### src/rtl/disp_arbiter.sv
// disp_arbiter: 3-digit display source arbiter (live source A, held/blinking source-B messages); define DISP_ARB_GAP_EN for a blank gap after each message
module disp_arbiter #(
  parameter int HOLD_CYCLES = 24_000_000,
  parameter int BLINK_HALF = 3_000_000,
  parameter int GAP_CYCLES = 1_200_000
) (
  input  logic        clk,
  input  logic        reset,
  input  logic [11:0] a_hex,
  input  logic [2:0]  a_dp,
  input  logic [2:0]  a_en,
  input  logic        lz_blank,
  input  logic        b_valid,
  output logic        b_ready,
  input  logic [11:0] b_hex,
  input  logic [2:0]  b_dp,
  input  logic        b_blink,
  input  logic        b_cancel,
  output logic [3:0]  hex2,
  output logic [3:0]  hex1,
  output logic [3:0]  hex0,
  output logic [2:0]  dp_out,
  output logic [2:0]  en_out,
  output logic        owner
);
  localparam int MX = HOLD_CYCLES > BLINK_HALF ? (HOLD_CYCLES > GAP_CYCLES ? HOLD_CYCLES : GAP_CYCLES)
                                               : (BLINK_HALF > GAP_CYCLES ? BLINK_HALF : GAP_CYCLES);
  localparam int CW = $clog2(MX) + 1;
`ifdef DISP_ARB_GAP_EN
  typedef enum logic [1:0] {SHOW_A, SHOW_B, GAP} state_t;
  logic [CW-1:0] gap_cnt;
`else
  typedef enum logic [1:0] {SHOW_A, SHOW_B} state_t;
`endif
  state_t state;
  logic [CW-1:0] hold_cnt, blink_cnt;
  logic phase;
  logic [11:0] b_hex_q;
  logic [2:0] b_dp_q;
  logic b_blink_q;
  logic show_a, show_b, off;
  logic [2:0] lzmask, nx_dp, nx_en;
  logic [11:0] nx_hex;
  assign b_ready = (state == SHOW_A) & ~reset;
  always_comb begin
    show_a = state == SHOW_A;
    show_b = state == SHOW_B;
    off = b_blink_q & ~phase;
    lzmask = lz_blank ? {|a_hex[11:8], |a_hex[11:4], 1'b1} : 3'b111;
    nx_hex = show_a ? a_hex : show_b ? b_hex_q : 12'h000;
    nx_dp = show_a ? a_dp : (show_b & ~off) ? b_dp_q : 3'b000;
    nx_en = show_a ? (a_en & lzmask) : (show_b & ~off) ? 3'b111 : 3'b000;
  end
  always_ff @(posedge clk) begin
    if (reset) begin
      state <= SHOW_A;
      hold_cnt <= '0;
      blink_cnt <= '0;
      phase <= 1'b0;
      b_hex_q <= '0;
      b_dp_q <= '0;
      b_blink_q <= 1'b0;
      {hex2, hex1, hex0} <= '0;
      dp_out <= '0;
      en_out <= '0;
      owner <= 1'b0;
`ifdef DISP_ARB_GAP_EN
      gap_cnt <= '0;
`endif
    end else begin
      {hex2, hex1, hex0} <= nx_hex;
      dp_out <= nx_dp;
      en_out <= nx_en;
      owner <= ~show_a;
      case (state)
        SHOW_A: if (b_valid) begin
          state <= SHOW_B;
          hold_cnt <= CW'(HOLD_CYCLES - 1);
          blink_cnt <= CW'(BLINK_HALF - 1);
          phase <= 1'b1;
          b_hex_q <= b_hex;
          b_dp_q <= b_dp;
          b_blink_q <= b_blink;
        end
        SHOW_B: begin
          blink_cnt <= blink_cnt == '0 ? CW'(BLINK_HALF - 1) : blink_cnt - CW'(1);
          phase <= blink_cnt == '0 ? ~phase : phase;
          if (b_cancel || hold_cnt == '0) begin
`ifdef DISP_ARB_GAP_EN
            state <= GAP;
            gap_cnt <= CW'(GAP_CYCLES - 1);
`else
            state <= SHOW_A;
`endif
          end else hold_cnt <= hold_cnt - CW'(1);
        end
`ifdef DISP_ARB_GAP_EN
        GAP: if (gap_cnt == '0) state <= SHOW_A; else gap_cnt <= gap_cnt - CW'(1);
`endif
        default: state <= SHOW_A;
      endcase
    end
  end
endmodule

### config.mk
export PLATFORM = asap7
export DESIGN_NAME = disp_arbiter
export DESIGN_NICKNAME = d
export VERILOG_FILES = /design/src/rtl/disp_arbiter.sv
export SDC_FILE = /design/constraint.sdc
export NUM_CORES = 1
export LEC_CHECK = 0
export BUFFER_PORTS_ARGS = -buffer_cell BUFx2_ASAP7_75t_R
export CORE_ASPECT_RATIO = 0.6
export CORE_MARGIN = 1
export CORE_UTILIZATION = 50
export CORNER = BC
export CTS_CLUSTER_DIAMETER = 20
export CTS_CLUSTER_SIZE = 8
export DETAILED_ROUTE_END_ITERATION = 16
export GPL_TIMING_DRIVEN = 0
export HOLD_SLACK_MARGIN = 12.0
export PLACE_DENSITY = 0.67
export SLEW_MARGIN = 30
export SYNTH_ARGS = -nofsm -noshare
export SYNTH_HDL_FRONTEND = slang
export SYNTH_SLANG_ARGS = --single-unit
### constraint.sdc
# times in ps, capacitances in fF
create_clock -name clk -period 270 [get_ports clk]
set_input_delay 27 -clock clk [delete_from_list [all_inputs] [get_ports clk]]
set_output_delay 27 -clock clk [all_outputs]
set_load 5 [all_outputs]
Word-level counts from Yosys, hierarchy flattened
Index checks and enable logic that the tools add are counted.
{"block": "word_totals", "ff_bits": 90, "in_bits": 39, "elab_cells": 59}
{"block": "classes", "addsub": 2, "n_eq_ne": 5, "mux": 19, "bitwise_logic": 8, "reduce_logical": 12}
{"operator": "26-bit two-way mux", "n": 4}
{"operator": "26-bit one-hot mux with 2 select lines", "n": 2}
{"operator": "26-bit zero test", "n": 2}
{"operator": "26-bit by 1-bit subtractor with 26-bit output, second input constant", "n": 2}
{"operator": "12-bit two-way mux", "n": 2}
{"operator": "3-bit two-way mux", "n": 5}
{"operator": "8-bit OR reduction", "n": 1}
{"operator": "2-bit AND reduction", "n": 3}
{"operator": "3-bit AND reduction", "n": 2}
{"operator": "2-bit two-way mux", "n": 2}
{"operator": "2-bit by 1-bit inequality test with 1-bit output, second input constant", "n": 2}
{"operator": "2-bit inequality test, second input constant", "n": 2}
{"operator": "1-bit inverter", "n": 4}
{"operator": "2-bit one-hot mux with 2 select lines", "n": 1}
{"operator": "4-bit OR reduction", "n": 1}
{"operator": "1-bit AND", "n": 3}
{"operator": "3-bit AND", "n": 1}
{"operator": "2-bit by 1-bit == test with 1-bit output, second input constant", "n": 1}
{"operator": "2-bit zero test", "n": 1}
{"operator": "1-bit two-way mux", "n": 2}
{"operator": "1-bit one-hot mux with 2 select lines", "n": 1}
{"operator": "2-bit nonzero test", "n": 1}
{"operator": "1-bit logical OR", "n": 1}

Depth between registers and ports, before layout
Gate-level depths: netlist of the first run.
{"block": "depth", "word_depth": 6, "depth_mapped": 7}

Worst setup path before layout of the first run
Ideal clock, no wire load.
{"block": "synth_path", "path_kind": "flip-flop to flip-flop", "start": "reg hold_cnt[1]", "end": "reg hold_cnt[22]", "setup_time_ps": 15.2, "arrival_ps": 200.9, "path_slack_ps": 53.9, "stages_incl_launch_ff": 8, "period_less_slack_ps": 216.1, "path_cell_list": "DFFHQNx1 > AND5x2 > BUFx6f > AND4x1 > BUFx6f > AND5x2 > XNOR2x1 > OA211x2"}
{"block": "synth_via", "elab_chain_cells": 4, "word_cells_on_any_way": 7, "cone_classes": "1 x add/sub; 1 x eq/ne; 2 x mux; 3 x reduce/logical"}
{"item": "start: declaration", "line": "36", "rtl": "logic [CW-1:0] hold_cnt, blink_cnt;"}
{"item": "start signal: assignment", "line": "78", "rtl": "hold_cnt <= CW'(HOLD_CYCLES - 1);"}
{"item": "start signal: assignment", "line": "95", "rtl": "end else hold_cnt <= hold_cnt - CW'(1);"}
{"item": "parallel branches: the longest is 4 deep, another holds 26-bit by 1-bit subtractor with 26-bit output"}
Parallel ways; which one is timed is not known. The select of a mux whose other input is x is not followed.
A chain may end at the register's enable or synchronous reset.

Worst setup path in the final report of the first run
{"block": "layout_path", "start": "reg hold_cnt[0]", "end": "reg hold_cnt[22]"}
Same word-level chain as after synthesis.

==> results_dict.tcl, run 1 <==
set metrics [dict create \
    ff2ff_path_depth 7 \
    status "finished clean" \
    rows 32 \
    final_max_slew_viol_count 0 \
    syn_inst 525 \
    clkTransAtPathRegs_ps 23 \
    avgSynthCellArea_um2 0.128 \
    routed_wl_mm 1.66 \
    crit_type "flop to flop" \
    rsz0062_at_grt "no" \
    gp_congestion 0.584 \
    startpoint_type "flop" \
    drtIter0Drc 175 \
    cpPeakStageDelay_ps 57 \
    r2r-end "hold_cnt[22]" \
    worst_pin_slew_ps 52.9 \
    crit_path_start "hold_cnt[0]" \
    num_vias 5656 \
    drv_cap 0 \
    ir_worst_vdd_v 0.00488 \
    power_per_cell_area_mw_per_mm2 16100 \
    combinationalPowerShare 0.267 \
    route.detailed.drc 0 \
    grt_usage 0.106 \
    async_flop_share 0 \
    dr_wl_m3_um 707 \
    hold_path_class "primary input to flop" \
    hpwl_mm 1.17 \
    cp-end-kind "flop" \
    final_core_util 0.628 \
    max_freq_mhz 4460 \
    swShare 0.320 \
    fp.dieW_um 17.0 \
    core_um2 129 \
    seqPwrFrac 0.452 \
    wl_m4_um 185 \
    switching_power_mw 0.417 \
    r2r-start "hold_cnt[0]" \
    insertion_delay_ps 50 \
    final.setup.tns_ps 0 \
    clock-root-buffer "BUFx4" \
    cp.arrival_ps 266 \
    stdcell_count 730 \
    yosysSeqAreaShare 0.385 \
    cts.htree.levels 3 \
    leakagePower_nw 49.2 \
    path_cells "AND5x2, BUFx6f, AND4x1, BUFx6f, AND5x2, XNOR2x1, OA211x2" \
    synth_cell_types 35 \
    crit_slowest_cell "DFFHQNx1" \
    tritoncts "done" \
    die_area_um2 187 \
    cp-endpoint "hold_cnt[22]" \
    rrSetupSlack_ps 46 \
    cts_sinks 89 \
    p_int_mw 0.884 \
    ant_nets 0 \
    cp_max_fo 10 \
    fp.dieH_um 11.0 \
    setup_viol 0 \
    area_growth_pct 20.0 \
    synth_nets 564 \
    initial_core_util 0.523 \
    synth_area_um2 67.3 \
    n_antenna_cell 0 \
    wl_m2_um 729 \
    cts_max_path_buffers 2 \
    io_buffers 57 \
    grt_pass1_wl_mm 2.54 \
    grt_pass1_vias 5046 \
    synth.ff_latch_count 89 \
    pwr-share-clk 0.281 \
    maxSlewHeadroom 0.835 \
    crit_required_ps 312 \
    drive_gt1_frac 0.410 \
    synth_ff_type "DFFHQNx1" \
    fin_nets 700 \
    grt_overflow 0 \
    yosys_warnings 1 \
    grt_max_degree 17 \
    min_delay_path_depth 3 \
    placedCellCount 646 \
    min_period_ps 224 \
    finClkSkew_ps 5.02 \
    io_pins 59 \
    dr.pass1.iters 4 \
    finalCritPeriodShare 0.830 \
    wl_per_cell_um 2.27 \
    hold_viol 0 \
    routed_via_density 7.75 \
    cts_made_buffers 9 \
]
## logic make-up (layout without fill, tap and decap cells)
| logic type | Yosys count | after routing | synth area share |
|---|---|---|---|
| simple gates | 207 | 207 | 0.299 |
| buf+inv | 97 | 238 | 0.0829 |
| flops | 89 | 89 | 0.385 |
| compound gates | 126 | 126 | 0.218 |
| xor+xnor | 6 | 6 | 0.0145 |
## what timing repair did
item / in CTS / in global routing
setup buffers: 0 / 0
hold buffers: 66 / 2
hold endpoints to repair: 32 / 2
gates resized for setup: 0 / 0
## per-stage QoR
stage	area [um2]	hold WS (ps)	setup WS, ps	total power, mW
after floorplan	67.3	29.3	53.9	0.870
after global placement	73.4	36.8	46.7	0.924
after detailed placement	73.4	37.2	45.5	0.928
after CTS	80.7	12.3	48.7	1.30
after global routing	80.8	12.1	42.9	1.33
final	80.8	14.0	45.8	1.30
## cells in the final DEF (no fill, tap or decap), types with 9 or more instances in the layout
master      n
OA21x2     10
AOI21x1    16
NAND2x1    60
AND3x1     25
AND2x2     20
AND4x1     32
OR4x1       9
AND5x1     11
OR3x1      23
AO21x1     21
OA211x2    46
BUFx4       9
AO32x1     10
DFFHQNx1   89
INVx1      60
BUFx2     156
## critical path, delay by kind of cell (launching register included)
family          cells  cell delay (ps)
flops               1               57
simple gates        3               87
buf+inv             2               33
xor+xnor            1               16
compound gates      1               21
## power by group through the flow
stage	registers (mW)	logic [mW]	clock network, mW
6_report	0.588	0.347	0.365
5_1_grt	0.591	0.360	0.377
4_1_cts	0.588	0.344	0.367
3_5_place_dp	0.606	0.322	0
3_3_place_gp	0.606	0.318	0
2_1_floorplan	0.601	0.269	0
## how the worst min path moves through the flow
stage,start,to
2_1_floorplan,a_dp[0],dp_out[0]
3_3_place_gp,hold_cnt[25],hold_cnt[25]
5_1_grt,b_dp[0],b_dp_q[0]
6_report,b_dp[0],b_dp_q[0]
3_5_place_dp,hold_cnt[25],hold_cnt[25]
4_1_cts,b_dp[2],b_dp_q[2]
## final cells by class
| type | instances | area (um2) |
|---|---|---|
| inverter | 60 | 2.62 |
| clock buffer | 11 | 1.59 |
| fill | 711 | 48.0 |
| multi-input combinational | 339 | 35.8 |
| tap | 64 | 1.87 |
| buffer | 37 | 2.96 |
| timing repair buffer | 125 | 9.11 |
| clock inverter | 5 | 0.919 |
| sequential | 89 | 26.0 |
## flip-flops by register name (all words and copies together), names as in the netlist
register / count
hex0: 4
b_dp_q: 3
owner: 1
hex1: 4
blink_cnt: 26
state: 1
hold_cnt: 26
dp_out: 3
b_blink_q: 1
en_out: 3
b_hex_q: 12
hex2: 4
phase: 1
## synthesized netlist by cell type (all sizes together), types with 2 or more instances
cell,n,area (um2)
DFFHQN,89,26.0
INV,60,2.62
NAND2,60,5.25
OA211,46,5.37
BUF,37,2.96
AND4,33,3.38
AND3,25,2.19
OR3,23,2.01
AO21,22,1.94
AND2,20,1.75
AOI21,16,1.87
AND5,14,2.16
AO32,10,1.17
OA21,10,1.02
OR4,9,0.919
OAI21,8,0.933
OR2,7,0.612
NOR2,6,0.525
OR5,6,0.700
OAI22,5,0.729
AOI221,4,0.816
XNOR2,4,0.656
NAND3,3,0.481
AOI211,2,0.350
XOR2,2,0.321
## per-layer routing
metal	part of all wire	global-route usage
M3	0.43	0.185
M5	0.021	0.0212
M7	0	0
M6	0	0
M4	0.11	0.0278
M2	0.44	0.285
Note: power is estimated with default switching activity, not from simulation.
==> run 2: changes to the inputs <==
- PLACE_DENSITY: 0.67 -> 0.7
- clock period: 270 -> 200 ps (I/O delays scaled with it)
==> run 2 against run 1 <==
Net effect: the flow now finishes with violations (setup timing); global-route usage increased by 0.27 points; final cell count increased by 8.1%; setup slack got worse by 48 ps.
==> results_dict.tcl, run 2 (synthesis gave the netlist of run 1 again) <==
set metrics [dict create \
    clock-root-buffer "BUFx4" \
    route.detailed.drc 0 \
    io_buffers 57 \
    tritoncts "done" \
    crit_required_ps 242 \
    path_cells "AND4x1, AND5x1, AO21x2, BUFx2, AO21x1, AO32x1" \
    worst_pin_slew_ps 55.8 \
    finalCritPeriodShare 1.01 \
    min_period_ps 203 \
    finClkSkew_ps 4.27 \
    design_area_um2 87.0 \
    cp-end-kind "flop" \
    final.setup.tns_ps -4.43 \
    leakagePower_nw 56.4 \
    wl_m2_um 669 \
    hold_path_class "primary input to flop" \
    hold_viol 0 \
    routed_via_density 7.61 \
    cts.htree.levels 3 \
    wl_m4_um 234 \
    ir_worst_vdd_v 0.00680 \
    gp_congestion 0.587 \
    n_antenna_cell 0 \
    hpwl_mm 1.13 \
    core_um2 129 \
    cp.arrival_ps 244 \
    grt_overflow 0 \
    dr_wl_m3_um 770 \
    final_cell_mix "BUFx2 (162), DFFHQNx1 (73), INVx1 (60), NAND2x1 (60), BUFx3 (51)" \
    grt_max_degree 17 \
    insertion_delay_ps 50 \
    die_area_um2 187 \
    routed_wl_mm 1.71 \
    power_per_cell_area_mw_per_mm2 21100 \
    status "complete, but fails checks" \
    fp.dieW_um 17.0 \
    rsz0062_at_grt "yes" \
    drive_gt1_frac 0.495 \
    p_total_mw 1.83 \
    rows 32 \
    path_buf_inv 1 \
    io_pins 59 \
    top_regs "blink_cnt: 26 flops, hold_cnt: 26 flops, b_hex_q: 12 flops" \
    grt_pass1_wl_mm 2.60 \
    dr.pass1.iters 4 \
    area_growth_pct 29.2 \
    cts_max_path_buffers 2 \
    cts_sinks 89 \
    drv_cap 0 \
    fillerInstances 644 \
    initial_core_util 0.523 \
    fp.dieH_um 11.0 \
    clkTransAtPathRegs_ps 22 \
    drtIter0Drc 150 \
    maxSlewHeadroom 0.825 \
    cp_max_fo 5 \
    violations "setup timing" \
    num_vias 6005 \
    wl_per_cell_um 2.16 \
    layout_commonest_cell "BUFx2" \
    final.setup.worst_slack_ps -2.60 \
    startpoint_type "flop" \
    grt_usage 0.109 \
    fin_nets 759 \
    final_max_slew_viol_count 0 \
    crit_slowest_cell "DFFHQNx1" \
    placed_area_um2 73.8 \
    crit_type "flop to flop" \
    setup_viol 3 \
    grt_pass1_vias 5248 \
    critPathTopFamily "simple AND/OR/NAND/NOR gates" \
    cpPeakStageDelay_ps 47 \
    cts_made_buffers 9 \
    ant_nets 0 \
    max_freq_mhz 4940 \
]
-- run 2: worst min-delay path: cells and delay by family --
kind / cells / cell delay (ps)
AO/OA/AOI/OAI: 1 / 21
buffers and inverters: 3 / 34
-- run 2: path summary, 6_finish.rpt --
kind,startpoint,end,slack [ps],cells past startpoint
max,hold_cnt[14],hold_cnt[9],-3,6
max reg2reg,hold_cnt[14],hold_cnt[9],-3,6
min,b_hex[10],b_hex_q[10],14,4
min reg2reg,hold_cnt[25],hold_cnt[25],37,1
-- run 2: metal layers --
layer  up-vias  part of all wire  track usage
M3         476              0.45        0.198
M2        3208              0.39        0.286
M5           0             0.019       0.0212
M1        2276                 -            -
M4          45              0.14       0.0269
M6           0                 0            0
M7           -                 0            0
-- run 2: through the flow --
| stage | hold slack [ps] | std cells | util | worst slack (ps) |
|---|---|---|---|---|
| 2_1_floorplan | 22.3 | 525 | - | -11.4 |
| 3_3_place_gp | 34.1 | 646 | 0.573 | -17.7 |
| 3_5_place_dp | 34.1 | 646 | 0.573 | -19.6 |
| 4_1_cts | 12.3 | 770 | 0.659 | -0.251 |
| 5_1_grt | 12.0 | 789 | 0.676 | -2.78 |
| 6_report | 13.9 | 789 | 0.676 | -2.60 |
-- run 2: area by class of cell --
type / instances / area (um2) / area share
inverters: 60 / 2.62 / 0.0302
flip-flops and latches: 89 / 26.2 / 0.301
clock buffers: 11 / 1.59 / 0.0183
clock inverters: 5 / 0.714 / 0.00821
well taps: 64 / 1.87 / 0.0214
multi-input cells: 339 / 36.6 / 0.421
plain buffers: 35 / 3.15 / 0.0362
repair buffers: 186 / 14.3 / 0.164
-- run 2: timing repair --
action | in CTS | in global routing
hold buffers | 81 | 1
pin swaps | 6 | 11
endpoints found under the hold margin | 35 | 1
gates resized for setup | 22 | 14
setup buffers | 27 | 19
gates cloned | 0 | 1
setup endpoints to repair | 30 | 20
-- run 2: power breakdown --
part	total [mW]	switching, mW	internal, mW
Sequential	0.783	0.0415	0.742
Combinational	0.557	0.276	0.281
Clock	0.493	0.264	0.229
==> run 3: changes to the inputs <==
- PLACE_DENSITY: 0.7 -> 0.77
- clock period: 200 -> 181 ps (I/O delays scaled with it)
==> run 3 against run 2 <==
Net effect: the flow still finishes with violations (setup timing); sequential share of layout area decreased by 2.2 points; clock-buffer cell count shrank 2; setup slack worse by 17 ps; routed wire length up 13%; critical path type unchanged.
==> results_dict.tcl, run 3 (synthesis gave the netlist of run 1 again) <==
set metrics [dict create \
    status "complete, but fails checks" \
    violations "setup timing" \
    p_int_mw 1.35 \
    clock-root-buffer "BUFx4" \
    grt_pass1_wl_mm 2.88 \
    startpoint_type "flop" \
    wl_m2_um 676 \
    rsz0062_at_grt "yes" \
    drv_cap 0 \
    drtIter0Drc 139 \
    wl_m4_um 305 \
    finalCritPeriodShare 1.11 \
    r2r-start "state[0]" \
    cts_max_path_buffers 2 \
    tritoncts "done" \
    cp.arrival_ps 245 \
    min_delay_path_depth 5 \
    cpPeakStageDelay_ps 54 \
    clkTransAtPathRegs_ps 24 \
    p_total_mw 2.04 \
    crit_slowest_cell "DFFHQNx2" \
    routed_wl_mm 1.92 \
    power_per_cell_area_mw_per_mm2 21700 \
    initial_core_util 0.523 \
    crit_required_ps 225 \
    cts_sinks 89 \
    cp-end-kind "flop" \
    ff2ff_path_depth 7 \
    core_um2 129 \
    worst_pin_slew_ps 54.0 \
    insertion_delay_ps 51 \
    cts_made_buffers 9 \
    grt_max_degree 18 \
    hpwl_mm 1.13 \
    design_area_um2 94.1 \
    finClkSkew_ps 3.84 \
    layout_commonest_cell "BUFx2" \
    max_freq_mhz 4970 \
    hold_viol 0 \
    maxSlewHeadroom 0.831 \
    drive_gt1_frac 0.552 \
    ant_nets 0 \
    fillerInstances 576 \
    min_period_ps 201 \
    swShare 0.340 \
    io_buffers 57 \
    io_pins 59 \
    dr.pass1.iters 4 \
    rows 32 \
    worstHoldStart "reset" \
    wl_per_cell_um 2.27 \
    leakagePower_nw 63.6 \
    final_core_util 0.730 \
    final.setup.worst_slack_ps -20.1 \
    combinationalPowerShare 0.348 \
    grt_overflow 0 \
    seqPwrFrac 0.424 \
    fp.dieH_um 11.0 \
    gp_congestion 0.601 \
    n_antenna_cell 0 \
    critPathTopFamily "simple AND/OR/NAND/NOR gates" \
    top_regs "blink_cnt: 26 flops, hold_cnt: 26 flops, b_hex_q: 12 flops" \
    rrSetupSlack_ps -20 \
    hold_path_class "primary input to flop" \
    area_growth_pct 39.7 \
    route.detailed.drc 0 \
    ir_worst_vdd_v 0.00785 \
    final_cell_mix "BUFx2 (170), BUFx3 (81), DFFHQNx1 (71)" \
    fp.dieW_um 17.0 \
    path_buf_inv 2 \
    dr_wl_m3_um 911 \
    r2r-end "hold_cnt[23]" \
    grt_pass1_vias 5763 \
    cts.htree.levels 3 \
    num_vias 6405 \
    timing.hold.ws_ps 13.5 \
    min_to "hold_cnt[11]" \
    routed_via_density 7.56 \
    pwr-share-clk 0.229 \
    switching_power_mw 0.693 \
    crit_type "flop to flop" \
    cp_max_fo 10 \
    placed_area_um2 74.2 \
    fin_nets 817 \
    die_area_um2 187 \
    final.setup.tns_ps -448 \
    setup_viol 41 \
    grt_usage 0.120 \
    path_cells "NAND2x1, AND5x2, BUFx3, AOI21x1, BUFx6f, AND5x1, OA31x2" \
    final_max_slew_viol_count 0 \
]
[run 3: worst max-delay path by stage]
stage	start	to	slack, ps	depth (start not counted)
6_report	state[0]	hold_cnt[23]	-20	7
5_1_grt	hold_cnt[4]	hold_cnt[22]	-21	7
4_1_cts	hold_cnt[3]	hold_cnt[22]	-17	7
3_5_place_dp	hold_cnt[0]	hold_cnt[22]	-38	7
3_3_place_gp	hold_cnt[0]	hold_cnt[22]	-36	7
2_1_floorplan	hold_cnt[0]	hold_cnt[22]	-30	7
[run 3: power groups by stage]
stage                     combinational (mW)  sequential [mW]  clock, mW
after detailed placement               0.488            0.906          0
final                                  0.710            0.864      0.466
after floorplan                        0.411            0.899          0
after CTS                              0.640            0.865      0.465
after global routing                   0.729            0.866      0.487
after global placement                 0.482            0.905          0
[run 3: layout make-up]
cell class              count  area, um2  share of cell area
multi-input cells         339       37.6               0.400
flip-flops and latches     89       26.2               0.279
repair buffers            244       19.8               0.211
plain buffers              35       3.60              0.0383
inverters                  60       2.62              0.0279
well taps                  64       1.87              0.0198
clock inverters             7       1.39              0.0147
clock buffers               9      0.919             0.00977
[run 3: timing repair]
item,CTS,global route
endpoints found under the setup margin,53,57
pin swaps,28,35
setup buffers,56,33
resized for setup,52,21
hold endpoints to repair,38,0
hold buffers,97,0
gates cloned,1,0
[run 3: per-stage QoR]
step / cells / setup slack (ps)
2_1_floorplan: 525 / -30.4
3_3_place_gp: 646 / -36.5
3_5_place_dp: 646 / -38.1
4_1_cts: 816 / -16.6
5_1_grt: 847 / -21.5
6_report: 847 / -20.1
[run 3: per-layer routing]
metal,part of all wire,track usage,up-vias
M6,0,0,0
M7,0,0,-
M1,-,-,2392
M2,0.35,0.289,3388
M3,0.47,0.231,583
M5,0.016,0.0210,0
M4,0.16,0.0420,42
[run 3: worst register-to-register path, delay by kind of cell, from the launching register on]
family / cells / stage delay [ps]
simple gates: 3 / 75
flops: 1 / 54
compound gates: 2 / 34
buf+inv: 2 / 32
